This design was run with a modified .lib file in place of the original IHP SG13G2 PDK's. Gate delays, capacitances and power were changed (see the excerpt below), so these are not the results of the original IHP SG13G2. The PDK's .lef, .gds and wire RC files are unchanged.

File: config.mk
export PLATFORM = ihp-sg13g2
export DESIGN_NAME = reg_file_arbiter
export DESIGN_NICKNAME = d
export VERILOG_FILES = /design/src/rtl/reg_file_arbiter.sv
export SDC_FILE = /design/constraint.sdc
export NUM_CORES = 1
export LEC_CHECK = 0
export BUFFER_PORTS_ARGS = -buffer_cell sg13g2_buf_4
export CORE_MARGIN = 20
export CORE_UTILIZATION = 47
export DETAILED_ROUTE_END_ITERATION = 10
export LIB_FILES = /design/modified/sg13g2_stdcell_typ_1p20V_25C.lib
export PLACE_DENSITY = 0.75
export REMOVE_ABC_BUFFERS = 1
export SLEW_MARGIN = 20
export SYNTH_ARGS = -nofsm -noshare
export SYNTH_HDL_FRONTEND = slang
export SYNTH_SLANG_ARGS = --single-unit
File: constraint.sdc
create_clock -name CLK -period 2.75 [get_ports CLK]
set_input_delay 0.275 -clock CLK [delete_from_list [all_inputs] [get_ports CLK]]
set_output_delay 0.275 -clock CLK [all_outputs]
set_load 0.1 [all_outputs]
File: src/rtl/reg_file_arbiter.sv
// Round-robin arbiter that serialises commands from requesters A and B onto a single-port
// register file, routes read data back to the issuer and closes reads that never return.
module reg_file_arbiter #(
    parameter int DATA_WIDTH = 8,
    parameter int ADDR_WIDTH = 4,
    parameter int RD_TIMEOUT = 4
) (
    input  logic                  CLK,
    input  logic                  RST,
    input  logic                  A_Req,
    input  logic                  A_Wr,
    input  logic [ADDR_WIDTH-1:0] A_Addr,
    input  logic [DATA_WIDTH-1:0] A_WrData,
    input  logic                  B_Req,
    input  logic                  B_Wr,
    input  logic [ADDR_WIDTH-1:0] B_Addr,
    input  logic [DATA_WIDTH-1:0] B_WrData,
    output logic                  A_Ack,
    output logic [DATA_WIDTH-1:0] A_RdData,
    output logic                  A_RdData_Valid,
    output logic                  A_Err,
    output logic                  B_Ack,
    output logic [DATA_WIDTH-1:0] B_RdData,
    output logic                  B_RdData_Valid,
    output logic                  B_Err,
    output logic                  RF_WrEn,
    output logic                  RF_RdEn,
    output logic [ADDR_WIDTH-1:0] RF_Address,
    output logic [DATA_WIDTH-1:0] RF_WrData,
    input  logic [DATA_WIDTH-1:0] RF_RdData,
    input  logic                  RF_RdData_Valid
);
    localparam int CNT_W = $clog2(RD_TIMEOUT + 1);
    localparam logic [CNT_W-1:0] CNT_LAST = CNT_W'(RD_TIMEOUT - 1);

    typedef enum logic [2:0] {IDLE, WRITE, READ, RD_WAIT, RESP} state_e;

    state_e                state_q, state_d;
    logic                  ptr_q, ptr_d;   // 1: B wins a tie
    logic                  gnt_q, gnt_d;   // 1: B owns the command in flight
    logic [CNT_W-1:0]      cnt_q, cnt_d;
    logic                  rf_wr_en_q, rf_wr_en_d, rf_rd_en_q, rf_rd_en_d;
    logic [ADDR_WIDTH-1:0] rf_addr_q, rf_addr_d;
    logic [DATA_WIDTH-1:0] rf_wdata_q, rf_wdata_d;
    logic                  a_ack_q, a_ack_d, b_ack_q, b_ack_d;
    logic                  a_vld_q, a_vld_d, b_vld_q, b_vld_d;
    logic                  a_err_q, a_err_d, b_err_q, b_err_d;
    logic [DATA_WIDTH-1:0] a_rdata_q, a_rdata_d, b_rdata_q, b_rdata_d;

    logic                  sel_b, sel_wr, timed_out, rd_done;
    logic [ADDR_WIDTH-1:0] sel_addr;
    logic [DATA_WIDTH-1:0] sel_wdata, rd_val;

    always_comb begin
        sel_b     = B_Req && (!A_Req || ptr_q);
        sel_wr    = sel_b ? B_Wr : A_Wr;
        sel_addr  = sel_b ? B_Addr : A_Addr;
        sel_wdata = sel_b ? B_WrData : A_WrData;
        timed_out = !RF_RdData_Valid && (cnt_q == CNT_LAST);
        rd_done   = RF_RdData_Valid || timed_out;
        rd_val    = RF_RdData_Valid ? RF_RdData : '0;

        state_d    = state_q;
        ptr_d      = ptr_q;
        gnt_d      = gnt_q;
        cnt_d      = cnt_q;
        rf_wr_en_d = 1'b0;
        rf_rd_en_d = 1'b0;
        rf_addr_d  = '0;
        rf_wdata_d = '0;
        a_ack_d    = 1'b0;
        b_ack_d    = 1'b0;
        a_vld_d    = 1'b0;
        b_vld_d    = 1'b0;
        a_err_d    = 1'b0;
        b_err_d    = 1'b0;
        a_rdata_d  = a_rdata_q;
        b_rdata_d  = b_rdata_q;

        // Outputs are computed for the state being entered so every port comes straight from a flop.
        unique case (state_q)
            IDLE: begin
                if (A_Req || B_Req) begin
                    gnt_d     = sel_b;
                    ptr_d     = !sel_b;
                    rf_addr_d = sel_addr;
                    if (sel_wr) begin
                        state_d    = WRITE;
                        rf_wr_en_d = 1'b1;
                        rf_wdata_d = sel_wdata;
                        a_ack_d    = !sel_b;
                        b_ack_d    = sel_b;
                    end else begin
                        state_d    = READ;
                        rf_rd_en_d = 1'b1;
                    end
                end
            end
            WRITE: state_d = IDLE;
            READ: begin
                cnt_d   = '0;
                state_d = RD_WAIT;
            end
            RD_WAIT: begin
                if (rd_done) begin
                    state_d = RESP;
                    if (gnt_q) begin
                        b_rdata_d = rd_val;
                        b_ack_d   = 1'b1;
                        b_vld_d   = 1'b1;
                        b_err_d   = timed_out;
                    end else begin
                        a_rdata_d = rd_val;
                        a_ack_d   = 1'b1;
                        a_vld_d   = 1'b1;
                        a_err_d   = timed_out;
                    end
                end else begin
                    cnt_d = cnt_q + CNT_W'(1);
                end
            end
            RESP:    state_d = IDLE;
            default: state_d = IDLE;
        endcase
    end

    always_ff @(posedge CLK or negedge RST) begin
        if (!RST) begin
            state_q    <= IDLE;
            ptr_q      <= 1'b0;
            gnt_q      <= 1'b0;
            cnt_q      <= '0;
            rf_wr_en_q <= 1'b0;
            rf_rd_en_q <= 1'b0;
            rf_addr_q  <= '0;
            rf_wdata_q <= '0;
            a_ack_q    <= 1'b0;
            b_ack_q    <= 1'b0;
            a_vld_q    <= 1'b0;
            b_vld_q    <= 1'b0;
            a_err_q    <= 1'b0;
            b_err_q    <= 1'b0;
            a_rdata_q  <= '0;
            b_rdata_q  <= '0;
        end else begin
            state_q    <= state_d;
            ptr_q      <= ptr_d;
            gnt_q      <= gnt_d;
            cnt_q      <= cnt_d;
            rf_wr_en_q <= rf_wr_en_d;
            rf_rd_en_q <= rf_rd_en_d;
            rf_addr_q  <= rf_addr_d;
            rf_wdata_q <= rf_wdata_d;
            a_ack_q    <= a_ack_d;
            b_ack_q    <= b_ack_d;
            a_vld_q    <= a_vld_d;
            b_vld_q    <= b_vld_d;
            a_err_q    <= a_err_d;
            b_err_q    <= b_err_d;
            a_rdata_q  <= a_rdata_d;
            b_rdata_q  <= b_rdata_d;
        end
    end

    assign RF_WrEn        = rf_wr_en_q;
    assign RF_RdEn        = rf_rd_en_q;
    assign RF_Address     = rf_addr_q;
    assign RF_WrData      = rf_wdata_q;
    assign A_Ack          = a_ack_q;
    assign B_Ack          = b_ack_q;
    assign A_RdData_Valid = a_vld_q;
    assign B_RdData_Valid = b_vld_q;
    assign A_Err          = a_err_q;
    assign B_Err          = b_err_q;
    assign A_RdData       = a_rdata_q;
    assign B_RdData       = b_rdata_q;
endmodule

File: ihp-sg13g2_excerpts/config.mk
# Excerpt of ihp-sg13g2/config.mk
# A value set with ?= is a default, which the design's own settings replace.
export DONT_USE_CELLS += \
sg13g2_lgcp_1 \
sg13g2_sighold \
sg13g2_slgcp_1 \
sg13g2_dfrbp_2
export CORE_MARGIN ?= 17.5
export PLACE_DENSITY ?= 0.65
export MIN_ROUTING_LAYER    ?= Metal2
export MAX_ROUTING_LAYER    ?= Metal5
File: ihp-sg13g2_excerpts/tech.lef
# Excerpt of ihp-sg13g2/lef/sg13g2_tech.lef
LAYER Metal2
  TYPE ROUTING ;
  DIRECTION VERTICAL ;
  PITCH 0.48 ;
  WIDTH 0.20 ;
END Metal2
LAYER Metal3
  TYPE ROUTING ;
  DIRECTION HORIZONTAL ;
  PITCH 0.42 ;
  WIDTH 0.20 ;
END Metal3
LAYER Metal4
  TYPE ROUTING ;
  DIRECTION VERTICAL ;
  PITCH 0.48 ;
  WIDTH 0.20 ;
END Metal4
LAYER Metal5
  TYPE ROUTING ;
  DIRECTION HORIZONTAL ;
  PITCH 0.42 ;
  WIDTH 0.20 ;
END Metal5
# Excerpt of ihp-sg13g2/lef/sg13g2_stdcell.lef
SITE CoreSite
  CLASS CORE ;
  SIZE 0.48 BY 3.78 ;
END CoreSite
File: ihp-sg13g2_excerpts/setRC.tcl
# Excerpt of ihp-sg13g2/setRC.tcl
# Resistance in kohm and capacitance in pF, per um of wire. Final timing uses extracted values instead.
set_layer_rc -layer Metal2 -resistance 2.53519E-03 -capacitance 1.69121E-04
set_layer_rc -layer Metal3 -resistance 1.54329E-03 -capacitance 1.82832E-04
set_layer_rc -layer Metal4 -resistance 6.31424E-04 -capacitance 1.66454E-04
set_layer_rc -layer Metal5 -resistance 6.84051E-04 -capacitance 8.57431E-05
set_wire_rc -signal -resistance 2.07259E-03 -capacitance 1.73072E-04
set_wire_rc -clock -resistance 2.48603E-03 -capacitance 1.44812E-04
File: ihp-sg13g2_excerpts/modified/cells.lib
/* Modified .lib (not the original IHP SG13G2 values) */
/* An excerpt, not the whole library; the values are the modified ones that the flow read. Cells:
   for some kinds of gate, the type with the most total area after synthesis of the first run. Some
   cells of the worst setup path after synthesis of the first run are included. Some of that path's
   arcs have their delay table, with only the index points near the path's slews and loads. Where
   several tables fit an arc's edges, the slowest sets its delay; tables that set no delay on this
   path are left out. Further tables are examples, with their first few index points only.
   Everything else is left out. */
/* /design/modified/sg13g2_stdcell_typ_1p20V_25C.lib (modified) */
library (sg13g2_stdcell_typ_1p20V_25C) {
  delay_model : table_lookup;
  capacitive_load_unit (1,pf);
  leakage_power_unit : "1pW";
  time_unit : "1ns";
  voltage_unit : "1V";
  nom_voltage : 1.2;
  power_lut_template (POWER_7x7ds1) {
    variable_1 : input_transition_time;
    variable_2 : total_output_net_capacitance;
  }
  lu_table_template (TIMING_DELAY_7x7ds1) {
    variable_1 : input_net_transition;
    variable_2 : total_output_net_capacitance;
  }
  power_lut_template (passive_POWER_7x1ds1) {
    variable_1 : input_transition_time;
  }
  cell (sg13g2_a21oi_1) {
    area : 9.072;
    cell_leakage_power : 188.887;
    pin (Y) {
      direction : "output";
      function : "!((A1*A2)+B1)";
      timing () {
        related_pin : "A1";
        timing_sense : negative_unate;
        timing_type : combinational;
        cell_rise (TIMING_DELAY_7x7ds1) {
          index_1 ("0.0186, 0.0966");
          index_2 ("0.001, 0.0234");
          values ( \
            "0.0534776, 0.203721", \
            "0.0828185, 0.240725" \
          );
        }
      }
    }
    pin (A1) {
      direction : "input";
      capacitance : 0.00277281;
    }
    pin (A2) {
      direction : "input";
      capacitance : 0.00280553;
    }
    pin (B1) {
      direction : "input";
      capacitance : 0.00264803;
    }
  }
  cell (sg13g2_and2_1) {
    area : 9.072;
    cell_leakage_power : 134.858;
    pin (X) {
      direction : "output";
      function : "(A*B)";
      timing () {
        related_pin : "B";
        timing_sense : positive_unate;
        timing_type : combinational;
        cell_fall (TIMING_DELAY_7x7ds1) {
          index_1 ("0.0186, 0.0966");
          index_2 ("0.001, 0.0234");
          values ( \
            "0.0780349, 0.149816", \
            "0.123655, 0.196872" \
          );
        }
      }
    }
    pin (A) {
      direction : "input";
      capacitance : 0.00256799;
    }
    pin (B) {
      direction : "input";
      capacitance : 0.00256148;
    }
  }
  cell (sg13g2_buf_8) {
    area : 23.5872;
    cell_leakage_power : 796.593;
    pin (X) {
      direction : "output";
      function : "A";
      timing () {
        related_pin : "A";
        timing_sense : positive_unate;
        timing_type : combinational;
        cell_rise (TIMING_DELAY_7x7ds1) {
          index_1 ("0.0966, 0.174, 0.3294, 0.6408");
          index_2 ("0.001, 0.1872, 0.312");
          values ( \
            "0.167685, 0.300174, 0.378429", \
            "0.211714, 0.347718, 0.425805", \
            "0.275381, 0.419374, 0.496829", \
            "0.363162, 0.524261, 0.600457" \
          );
        }
      }
    }
    pin (A) {
      direction : "input";
      capacitance : 0.00942236;
    }
  }
  cell (sg13g2_dfrbpq_1) {
    area : 48.9888;
    cell_leakage_power : 954.665;
    pin (Q) {
      direction : "output";
      function : "IQ";
      timing () {
        related_pin : "CLK";
        timing_sense : non_unate;
        timing_type : rising_edge;
        cell_rise (TIMING_DELAY_7x7ds1) {
          index_1 ("0.0186, 0.0966");
          index_2 ("0.001, 0.0234");
          values ( \
            "0.179759, 0.254789", \
            "0.222965, 0.298657" \
          );
        }
      }
    }
    pin (CLK) {
      direction : "input";
      capacitance : 0.00252041;
      internal_power () {
        rise_power (passive_POWER_7x1ds1) {
          index_1 ("0.0186, 0.0966");
          values ( \
            "0.00773276, 0.00746235" \
          );
        }
      }
    }
    pin (D) {
      direction : "input";
      capacitance : 0.00129185;
    }
    pin (RESET_B) {
      direction : "input";
      capacitance : 0.00462886;
    }
    ff (IQ,IQN) {
      clear : "RESET_B'";
      clocked_on : "CLK";
      next_state : "D";
    }
  }
  cell (sg13g2_inv_1) {
    area : 5.4432;
    cell_leakage_power : 61.1131;
    pin (Y) {
      direction : "output";
      function : "!(A)";
      timing () {
        related_pin : "A";
        timing_sense : negative_unate;
        timing_type : combinational;
        cell_rise (TIMING_DELAY_7x7ds1) {
          index_1 ("0.0186, 0.0966, 0.174");
          index_2 ("0.001, 0.0234, 0.039");
          values ( \
            "0.0283793, 0.117158, 0.176829", \
            "0.0549701, 0.175783, 0.237832", \
            "0.0682538, 0.222221, 0.291507" \
          );
        }
      }
    }
    pin (A) {
      direction : "input";
      capacitance : 0.00217926;
    }
  }
  cell (sg13g2_mux2_1) {
    area : 18.144;
    pin (X) {
      direction : "output";
      function : "(!S*A0)+(S*A1)";
      timing () {
        related_pin : "S";
        timing_sense : negative_unate;
        timing_type : combinational;
        when : "(A0 * !A1)";
        cell_fall (TIMING_DELAY_7x7ds1) {
          index_1 ("0.0186, 0.0966, 0.174");
          index_2 ("0.001, 0.0234");
          values ( \
            "0.148309, 0.219012", \
            "0.184031, 0.254657", \
            "0.206795, 0.277294" \
          );
        }
      }
    }
    pin (A0) {
      direction : "input";
      capacitance : 0.00297519;
    }
    pin (A1) {
      direction : "input";
      capacitance : 0.00308653;
    }
    pin (S) {
      direction : "input";
      capacitance : 0.00540383;
    }
  }
  cell (sg13g2_mux2_2) {
    area : 19.9584;
    cell_leakage_power : 349.5;
    pin (X) {
      direction : "output";
      function : "(!S*A0)+(S*A1)";
    }
    pin (A0) {
      direction : "input";
      capacitance : 0.00296613;
    }
    pin (A1) {
      direction : "input";
      capacitance : 0.00307654;
    }
    pin (S) {
      direction : "input";
      capacitance : 0.00539513;
    }
  }
  cell (sg13g2_nand2_1) {
    area : 7.2576;
    cell_leakage_power : 74.746;
    pin (Y) {
      direction : "output";
      function : "!(A*B)";
      timing () {
        related_pin : "A";
        timing_sense : negative_unate;
        timing_type : combinational;
        cell_rise (TIMING_DELAY_7x7ds1) {
          index_1 ("0.0186, 0.0966, 0.174");
          index_2 ("0.001, 0.0234, 0.039");
          values ( \
            "0.0247626, 0.0946777, 0.141805", \
            "0.0476391, 0.141169, 0.189977", \
            "0.0590554, 0.178006, 0.232643" \
          );
        }
      }
      internal_power () {
        related_pin : "B";
        rise_power (POWER_7x7ds1) {
          index_1 ("0.0186, 0.0966, 0.174");
          index_2 ("0.001, 0.0234");
          values ( \
            "0.00195651, 0.00210449", \
            "0.0018035, 0.00196796", \
            "0.00192019, 0.0019061" \
          );
        }
      }
    }
    pin (A) {
      direction : "input";
      capacitance : 0.00256848;
    }
    pin (B) {
      direction : "input";
      capacitance : 0.00265053;
    }
  }
  cell (sg13g2_nor2_1) {
    area : 7.2576;
    cell_leakage_power : 155.067;
    pin (Y) {
      direction : "output";
      function : "!(A+B)";
    }
    pin (A) {
      direction : "input";
      capacitance : 0.00307109;
    }
    pin (B) {
      direction : "input";
      capacitance : 0.00294825;
    }
  }
  cell (sg13g2_nor2_2) {
    area : 10.8864;
    pin (Y) {
      direction : "output";
      function : "!(A+B)";
      timing () {
        related_pin : "B";
        timing_sense : negative_unate;
        timing_type : combinational;
        cell_rise (TIMING_DELAY_7x7ds1) {
          index_1 ("0.0186, 0.0966");
          index_2 ("0.001, 0.0234, 0.039, 0.0648");
          values ( \
            "0.0496974, 0.158908, 0.23196, 0.351618", \
            "0.0825358, 0.213187, 0.28788, 0.408376" \
          );
        }
      }
    }
    pin (A) {
      direction : "input";
      capacitance : 0.00586135;
    }
    pin (B) {
      direction : "input";
      capacitance : 0.00566036;
    }
  }
  cell (sg13g2_o21ai_1) {
    area : 9.072;
    cell_leakage_power : 178.562;
    pin (Y) {
      direction : "output";
      function : "!((A1+A2)*B1)";
      timing () {
        related_pin : "A1";
        timing_sense : negative_unate;
        timing_type : combinational;
        cell_rise (TIMING_DELAY_7x7ds1) {
          index_1 ("0.0186, 0.0966");
          index_2 ("0.001, 0.0234");
          values ( \
            "0.070852, 0.237045", \
            "0.101069, 0.271394" \
          );
        }
      }
      internal_power () {
        related_pin : "B1";
        rise_power (POWER_7x7ds1) {
          index_1 ("0.0186, 0.0966");
          index_2 ("0.001, 0.0234");
          values ( \
            "0.00157079, 0.00204713", \
            "0.00142854, 0.00182821" \
          );
        }
      }
    }
    pin (A1) {
      direction : "input";
      capacitance : 0.00377614;
    }
    pin (A2) {
      direction : "input";
      capacitance : 0.00374147;
    }
    pin (B1) {
      direction : "input";
      capacitance : 0.00359479;
    }
  }
  cell (sg13g2_or2_1) {
    area : 9.072;
    cell_leakage_power : 197.619;
    pin (X) {
      direction : "output";
      function : "(A+B)";
      timing () {
        related_pin : "A";
        timing_sense : positive_unate;
        timing_type : combinational;
        cell_rise (TIMING_DELAY_7x7ds1) {
          index_1 ("0.0186, 0.0966, 0.174");
          index_2 ("0.001, 0.0234, 0.039");
          values ( \
            "0.0687674, 0.149256, 0.202244", \
            "0.114107, 0.195234, 0.248287", \
            "0.143346, 0.225534, 0.278537" \
          );
        }
      }
    }
    pin (A) {
      direction : "input";
      capacitance : 0.00202437;
    }
    pin (B) {
      direction : "input";
      capacitance : 0.00188364;
    }
  }
}
The following results are with the modified .lib, not the original.
* Cells and area after synthesis of the first run, for the excerpt's cell types
Cells by type:
- dfrbpq_1 | count 44, area of all instances 2155.5 um2
- o21ai_1 | count 41, area of all instances 372.0 um2
- nand2_1 | count 13, area of all instances 94.3 um2
- and2_1 | count 9, area of all instances 81.6 um2
- mux2_2 | count 4, area of all instances 79.8 um2
- nor2_1 | count 11, area of all instances 79.8 um2
- mux2_1 | count 4, area of all instances 72.6 um2
- buf_8 | count 3, area of all instances 70.8 um2
- a21oi_1 | count 5, area of all instances 45.4 um2
- nor2_2 | count 2, area of all instances 21.8 um2
- or2_1 | count 2, area of all instances 18.1 um2
- inv_1 | count 3, area of all instances 16.3 um2
- other types (13) | count 30, area of all instances 342.8 um2
- all cells | count 171, area of all instances 3450.8 um2

* Cell delays on the worst setup path before layout of the first run
OpenSTA, ideal clock, no wires.
Start of the path: path kind in2reg, arrival at the input port 0.2750 ns
Arc by arc:
- nor2b_2 | pins B_N->Y, transitions fall->fall, slew at the input 0.0000 ns, fanout 2, load capacitance 0.0090 pF, cell delay 0.1148 ns, arrival at the output 0.3898 ns
- nor2_2 | pins B->Y, transitions fall->rise, slew at the input 0.0526 ns, fanout 5, load capacitance 0.0314 pF, cell delay 0.2202 ns, arrival at the output 0.6100 ns
- buf_8 | pins A->X, transitions rise->rise, slew at the input 0.2357 ns, fanout 10, load capacitance 0.0390 pF, cell delay 0.2654 ns, arrival at the output 0.8754 ns
- mux2_1 | pins S->X, transitions rise->fall, slew at the input 0.0754 ns, fanout 1, load capacitance 0.0025 pF, cell delay 0.1791 ns, arrival at the output 1.0545 ns
- and2_1 | pins B->X, transitions fall->fall, slew at the input 0.0357 ns, fanout 1, load capacitance 0.0013 pF, cell delay 0.0890 ns, arrival at the output 1.1435 ns
At the end point: arrival time 1.1435 ns, data required time 2.6127 ns, path slack 1.4692 ns

The following results are with the modified .lib, not the original.
==> out/summary.txt, run 1 <==
ANT cells: 0
Final min period: 1726 ps
Pin count of the biggest net entering global routing: 9
Via count: 1499
Sequential power share: 43.5%
DR pass1 iterations: 4
Worst Skew: 6.560 ps
Total track usage: 6.249%
Pleak: 203.3 nW
Vias in the first global route: 1543
Area after DPL: 4514 um^2
Clk buf depth: 2
Routed wire per std cell: 26.68 um
Max Cap Viol: 0
Pre-CTS setup slack: 948.3 ps
Post-synthesis register bit count: 44
Worst setup SP type: flip-flop
Hold path start: B_Wr
P per Cell Area: 429.4 nW/um^2
Clock share of power: 10.4%
H-tree Lvls: 3
Resized Gates After CTS: 0
Iter 0 DRT Violations: 67
Slew Viols, Final: 0
Setup ws final: 1024 ps
Commonest non-fill, non-tap cell in the layout: buf_4
Fin Setup TNS: 0 ps
Critical path class: flip-flop to flip-flop
# IOs: 75
Clock sink count: 44
Yosys cell types: 25
Switch Pwr: 0.9579 mW
Crit. End Element: flip-flop
Slew HR: 85.23%
Starting density of the core: 50.88%
Min-Delay Path Class: input port to flip-flop
RSZ-0062 raised after global routing: no
Post-synthesis sequential area ratio: 62.46%
DP Cell Count: 254
First-pass GRT wire length: 10570 um
Mapped Cells: 171
Switching Fraction: 47.73%
Pins over their fanout limit: 0
Synthesized area: 3451 um^2
Area delta synth->final: 35.44%
Post CTS Setup Buffer Count: 0
Clk pin slew, worst setup/hold paths: 80 ps
Post-route cell area: 4674 um^2
Core area: 6782 um^2
R2r startpoint: cnt_q[2]$_DFFE_PN0P_
Crit path required time: 3090 ps
Post-Layout Cell Count: 267
Worst-Skew Late Latency: 460 ps
Outcome: complete, no violations
Fin crit share: 62.75%
Number of port buffers: 74
CTS tree: built
DRC violations left: 0
Die area: 15800 um^2
Worst-margin pin slew: 370.4 ps
Endpoints failing hold: 0
Standard-cell rows: 21
Tap Count: 0
Final setup viols: 0
Crit path max fanout: 7
Avg Cell Area, Syn: 20.18 um^2
Worst setup path startpoint: cnt_q[2]$_DFFE_PN0P_
CTS Buf Count: 9
Vias/cell: 5.614
Die X-Extent: 125.7 um
Fraction of layout cells with a size suffix above 1: 35.58%
Max Freq: 579.5 MHz
Dpl hpwl: 5930 um
Internal: 1.049 mW
Total Nets Final: 304
Die height: 125.7 um
Logic pwr share: 46.1%
Synth Flop Type: dfrbpq_1
Final Wtd Congestion: 0.5528
Initial antenna violation count: 0
Most frequent cells in the layout: 83 x buf_4, 44 x dfrbpq_1, 41 x o21ai_1
Final wirelength: 7124 um
Worst hold slack: 46.37 ps
# hold bufs at CTS: 0
Peak VDD IR: 4276 uV
Clk root buf: buf_4
Arr. time, crit path: 2070 ps
Final ANT Viol Nets: 0
Synth Warn #: 1
Overflow after GRT: 0
-- per-layer routing --
layer / wire length [um] / up-vias / GRT usage, %
Metal5: 0 / - / 0
Metal4: 57 / 0 / 0
Metal3: 2773 / 15 / 8.894
Metal2: 4293 / 669 / 17.17
Metal1: - / 815 / -
-- sequential cells by signal, summed over array words and instances (netlist names) --
signal / flops
ptr_q: 1
gnt_q: 1
B_Err: 1
RF_RdEn: 1
A_RdData: 8
A_Ack: 1
B_RdData_Valid: 1
RF_Address: 4
cnt_q: 3
state_q: 3
B_Ack: 1
A_RdData_Valid: 1
RF_WrData: 8
A_Err: 1
RF_WrEn: 1
B_RdData: 8
-- power by group through the flow --
| stage | registers (mW) | logic (mW) | clock network (mW) |
|---|---|---|---|
| 2_1_floorplan | 1.39 | 0.185 | 0 |
| 3_3_place_gp | 0.886 | 0.926 | 0 |
| 3_5_place_dp | 0.891 | 0.929 | 0 |
| 4_1_cts | 0.876 | 0.933 | 0.217 |
| 5_1_grt | 0.884 | 0.974 | 0.242 |
| 6_report | 0.874 | 0.924 | 0.209 |
-- layout make-up --
type	count	area (um^2)
Clock buffer	13	159.7
Fill cell	317	2108
Inverter	3	16.33
Multi-Input combinational cell	116	1143
Sequential cell	44	2156
Timing Repair Buffer	91	1199
-- stage by stage --
stage          total power, mW  util, %
2_1_floorplan            1.579        -
3_3_place_gp             1.812    66.56
3_5_place_dp             1.820    66.56
4_1_cts                  2.026    68.91
5_1_grt                  2.100    68.91
6_report                 2.007    68.91
-- synthesized netlist by cell type (4+ instances only) --
master	n	area (um^2)
nor2_1	11	79.83
a21oi_1	5	45.36
and2_1	9	81.65
mux2_2	4	79.83
mux2_1	4	72.58
nand2b_1	4	36.29
buf_4	4	58.06
a22oi_1	4	43.39
dfrbpq_1	44	2156
o21ai_1	41	372.0
nand3_1	4	36.29
nand2_1	13	94.35
-- worst paths after layout --
kind                            cells past startpoint                       end  slack (ps)
worst min register to register                      2         gnt_q$_DFFE_PN0P_         360
max in group asynchronous                           3  B_RdData_Valid$_DFF_PN0_        1730
min in group asynchronous                           1    RF_WrData[3]$_DFF_PN0_          70
worst max-delay path                                6           A_Ack$_DFF_PN0_        1020
worst min-delay path                                3           B_Ack$_DFF_PN0_          50
worst max register to register                      6           A_Ack$_DFF_PN0_        1020
-- worst max-delay path: stages, from the launching register on --
cell	delay, ps
dfrbpq_1	250
nand3b_1	140
nor2b_2	330
buf_2	320
buf_1	300
nor2_2	120
or2_1	150
-- logic make-up (layout without fill, tap and decap cells) --
| logic type | count (synthesis) | after routing | synth area share [%] |
|---|---|---|---|
| compound gates | 52 | 52 | 14.14 |
| buf+inv | 11 | 107 | 4.417 |
| flops | 44 | 44 | 62.46 |
| mux | 8 | 8 | 4.417 |
| simple gates | 56 | 56 | 14.56 |
(Power assumes the default switching activity.)
==> run 2, diff against run 1 <==
Settings changed: ABC_AREA set to 1.
Clock period 2.75 ns to 1.6 ns, I/O delays scaled along.
The following results are with the modified .lib, not the original.
==> run 2 against run 1 <==
Against the previous run: sequential share of layout area down 4.2 points; utilization up 3.4 points; global-route usage up 0.13 points; cell area up 10%; clock-buffer cell count unchanged; clock power up 69%; clock skew up 1.3 ps; sequential power up 68%; register-to-register slack worse by 830 ps; area after synthesis up 0.79%; largest cell class unchanged; largest power group unchanged; highest routed layer unchanged.
==> out/summary.txt, run 2 <==
Final ANT Viol Nets: 0
Slew Viols, Final: 0
Avg Cell Area, Syn: 16.33 um^2
Post-synthesis sequential area ratio: 61.97%
Vias in the first global route: 1720
Max Cap Viol: 0
Pleak: 196.6 nW
Post CTS Setup Buffer Count: 0
Initial antenna violation count: 0
Endpoints failing hold: 0
H-tree Lvls: 3
Area used by multi-input combinational logic: 1083 um^2
Iter 0 DRT Violations: 84
First-pass GRT wire length: 11250 um
Register Area: 2156 um^2
Arr. time, crit path: 1720 ps
Fin crit share: 87.84%
Routed wire per std cell: 22.06 um
Pin count of the biggest net entering global routing: 9
Clk buf depth: 2
Critical path class: flip-flop to flip-flop
Total track usage: 6.376%
Worst-Skew Late Latency: 440 ps
# hold bufs at CTS: 17
Worst path cell trace: nand3_1 -> inv_1 -> nand2_1 -> inv_2 -> buf_1 -> nand2b_1 -> nand2_1
Clock sink count: 44
Largest stage delay, worst path: 310 ps
Commonest non-fill, non-tap cell in the layout: buf_4
Synth cell count leaders: 72 x nand2_1, 44 x dfrbpq_1, 29 x inv_1
Peak VDD IR: 8224 uV
Worst setup SP type: flip-flop
Worst hold slack: 17.21 ps
# IOs: 75
Min-Delay Path Class: input port to flip-flop
Core area: 7105 um^2
Post-synthesis register bit count: 44
Top Family by Delay on Critical Path: simple AND/OR/NAND/NOR gates
Stages on worst setup path: 7
Via count: 1710
Clk pin slew, worst setup/hold paths: 80 ps
Pre-CTS setup slack: 204.4 ps
Die height: 126.0 um
Die area: 15880 um^2
Crit. End Element: flip-flop
FILL cells: 319
Post-route cell area: 5140 um^2
Synthesized area: 3478 um^2
Final setup viols: 0
Fraction of layout cells with a size suffix above 1: 29.04%
DRC violations left: 0
Final Power: 3.403 mW
Yosys cell types: 21
Synth Flop Type: dfrbpq_1
Top cells by area, synth: dfrbpq_1 62%, nand2_1 15%, o21ai_1 5.2%
Hold-critical path depth: 5
Outcome: complete, no violations
Worst reg2reg path depth: 7
Tap Count: 0
Final Wtd Congestion: 0.5669
Final min period: 1405 ps
DR pass1 iterations: 4
Resized Gates After CTS: 0
Crit path required time: 1920 ps
Synth Warn #: 1
Slew HR: 85.91%
CTS Buf Count: 9
Most numerous cell on the critical path: nand2_1
Area after DPL: 4670 um^2
Area delta synth->final: 47.78%
Starting density of the core: 48.95%
Worst path slowest cell: buf_1
Pins over their fanout limit: 0
Dpl hpwl: 5621 um
Final wirelength: 7368 um
P per Cell Area: 662.0 nW/um^2
Clk root buf: buf_4
CP Buf/Inv Count: 3
Overflow after GRT: 0
Most frequent cells in the layout: 84 x buf_4, 72 x nand2_1, 44 x dfrbpq_1
CTS tree: built
Top-count cell post-synth: nand2_1
Yosys top cell area share: 61.97%
Max Freq: 711.5 MHz
Worst Skew: 7.906 ps
Number of port buffers: 74
Crit path max fanout: 8
Synth area leader: dfrbpq_1
Worst-margin pin slew: 353.3 ps
Total Nets Final: 371
Vias/cell: 5.120
ANT cells: 0
Fin Setup TNS: 0 ps
Standard-cell rows: 22
Setup ws final: 194.5 ps
Mapped Cells: 213
Die X-Extent: 126.0 um
RSZ-0062 raised after global routing: no
-- run 2: changes by cell type after synthesis, sizes merged, moves of 8 or more --
cell / change
inv: +30
nor2: -9
and2: -9
o21ai: -21
nand2: +62
nand2b: +8
mux2: -8
-- run 2: cell families (layout without fill, tap and decap cells) --
kind of cell / after synthesis / count (layout) / synth area share (%)
compound gates: 27 / 27 / 7.199
simple gates: 105 / 105 / 23.94
flops: 44 / 44 / 61.97
buf+inv: 37 / 158 / 6.886
-- run 2: per-layer routing --
metal	vias to the layer above	global-route usage, %	wire length (um)
Metal4	0	0	72
Metal5	-	0	0
Metal2	753	15.57	3817
Metal1	933	-	-
Metal3	24	10.55	3477
-- run 2: worst register-to-register path, stage delays in order, from the launching register on --
cell and delay (ps):
dfrbpq_1 260, nand3_1 230, inv_1 130, nand2_1 100, inv_2 60, buf_1 310, nand2b_1 130, nand2_1 60
-- run 2: area by class of cell --
| cell class | instances | area share [%] |
|---|---|---|
| sequential | 44 | 41.93 |
| multi-input combinational | 132 | 21.07 |
| timing repair buffer | 112 | 30.18 |
| inverter | 33 | 3.706 |
| clock buffer | 13 | 3.106 |
-- run 2: final timing paths --
check / start / endpoint / slack [ps]
min: A_WrData[6] / RF_WrData[6]$_DFF_PN0_ / 20
max: state_q[0]$_DFFE_PN0P_ / B_RdData[1]$_DFFE_PN0P_ / 190
max reg2reg: state_q[0]$_DFFE_PN0P_ / B_RdData[1]$_DFFE_PN0P_ / 190
min reg2reg: B_RdData[0]$_DFFE_PN0P_ / B_RdData[0]$_DFFE_PN0P_ / 350
min in group asynchronous: RST / B_RdData[0]$_DFFE_PN0P_ / 740
max in group asynchronous: RST / A_RdData_Valid$_DFF_PN0_ / 210
-- run 2: report_power, final --
part	internal [mW]	total (mW)	switching (mW)
combinational	0.325	1.58	1.25
clock	0.130	0.353	0.223
sequential	1.36	1.47	0.118
total	1.81	3.40	1.59
-- run 2: per-stage QoR --
step	std cells	utilization (%)
finish	334	72.34
global route	334	72.34
CTS	332	71.88
detailed placement	302	65.73
global placement	302	65.73
floorplan	209	-
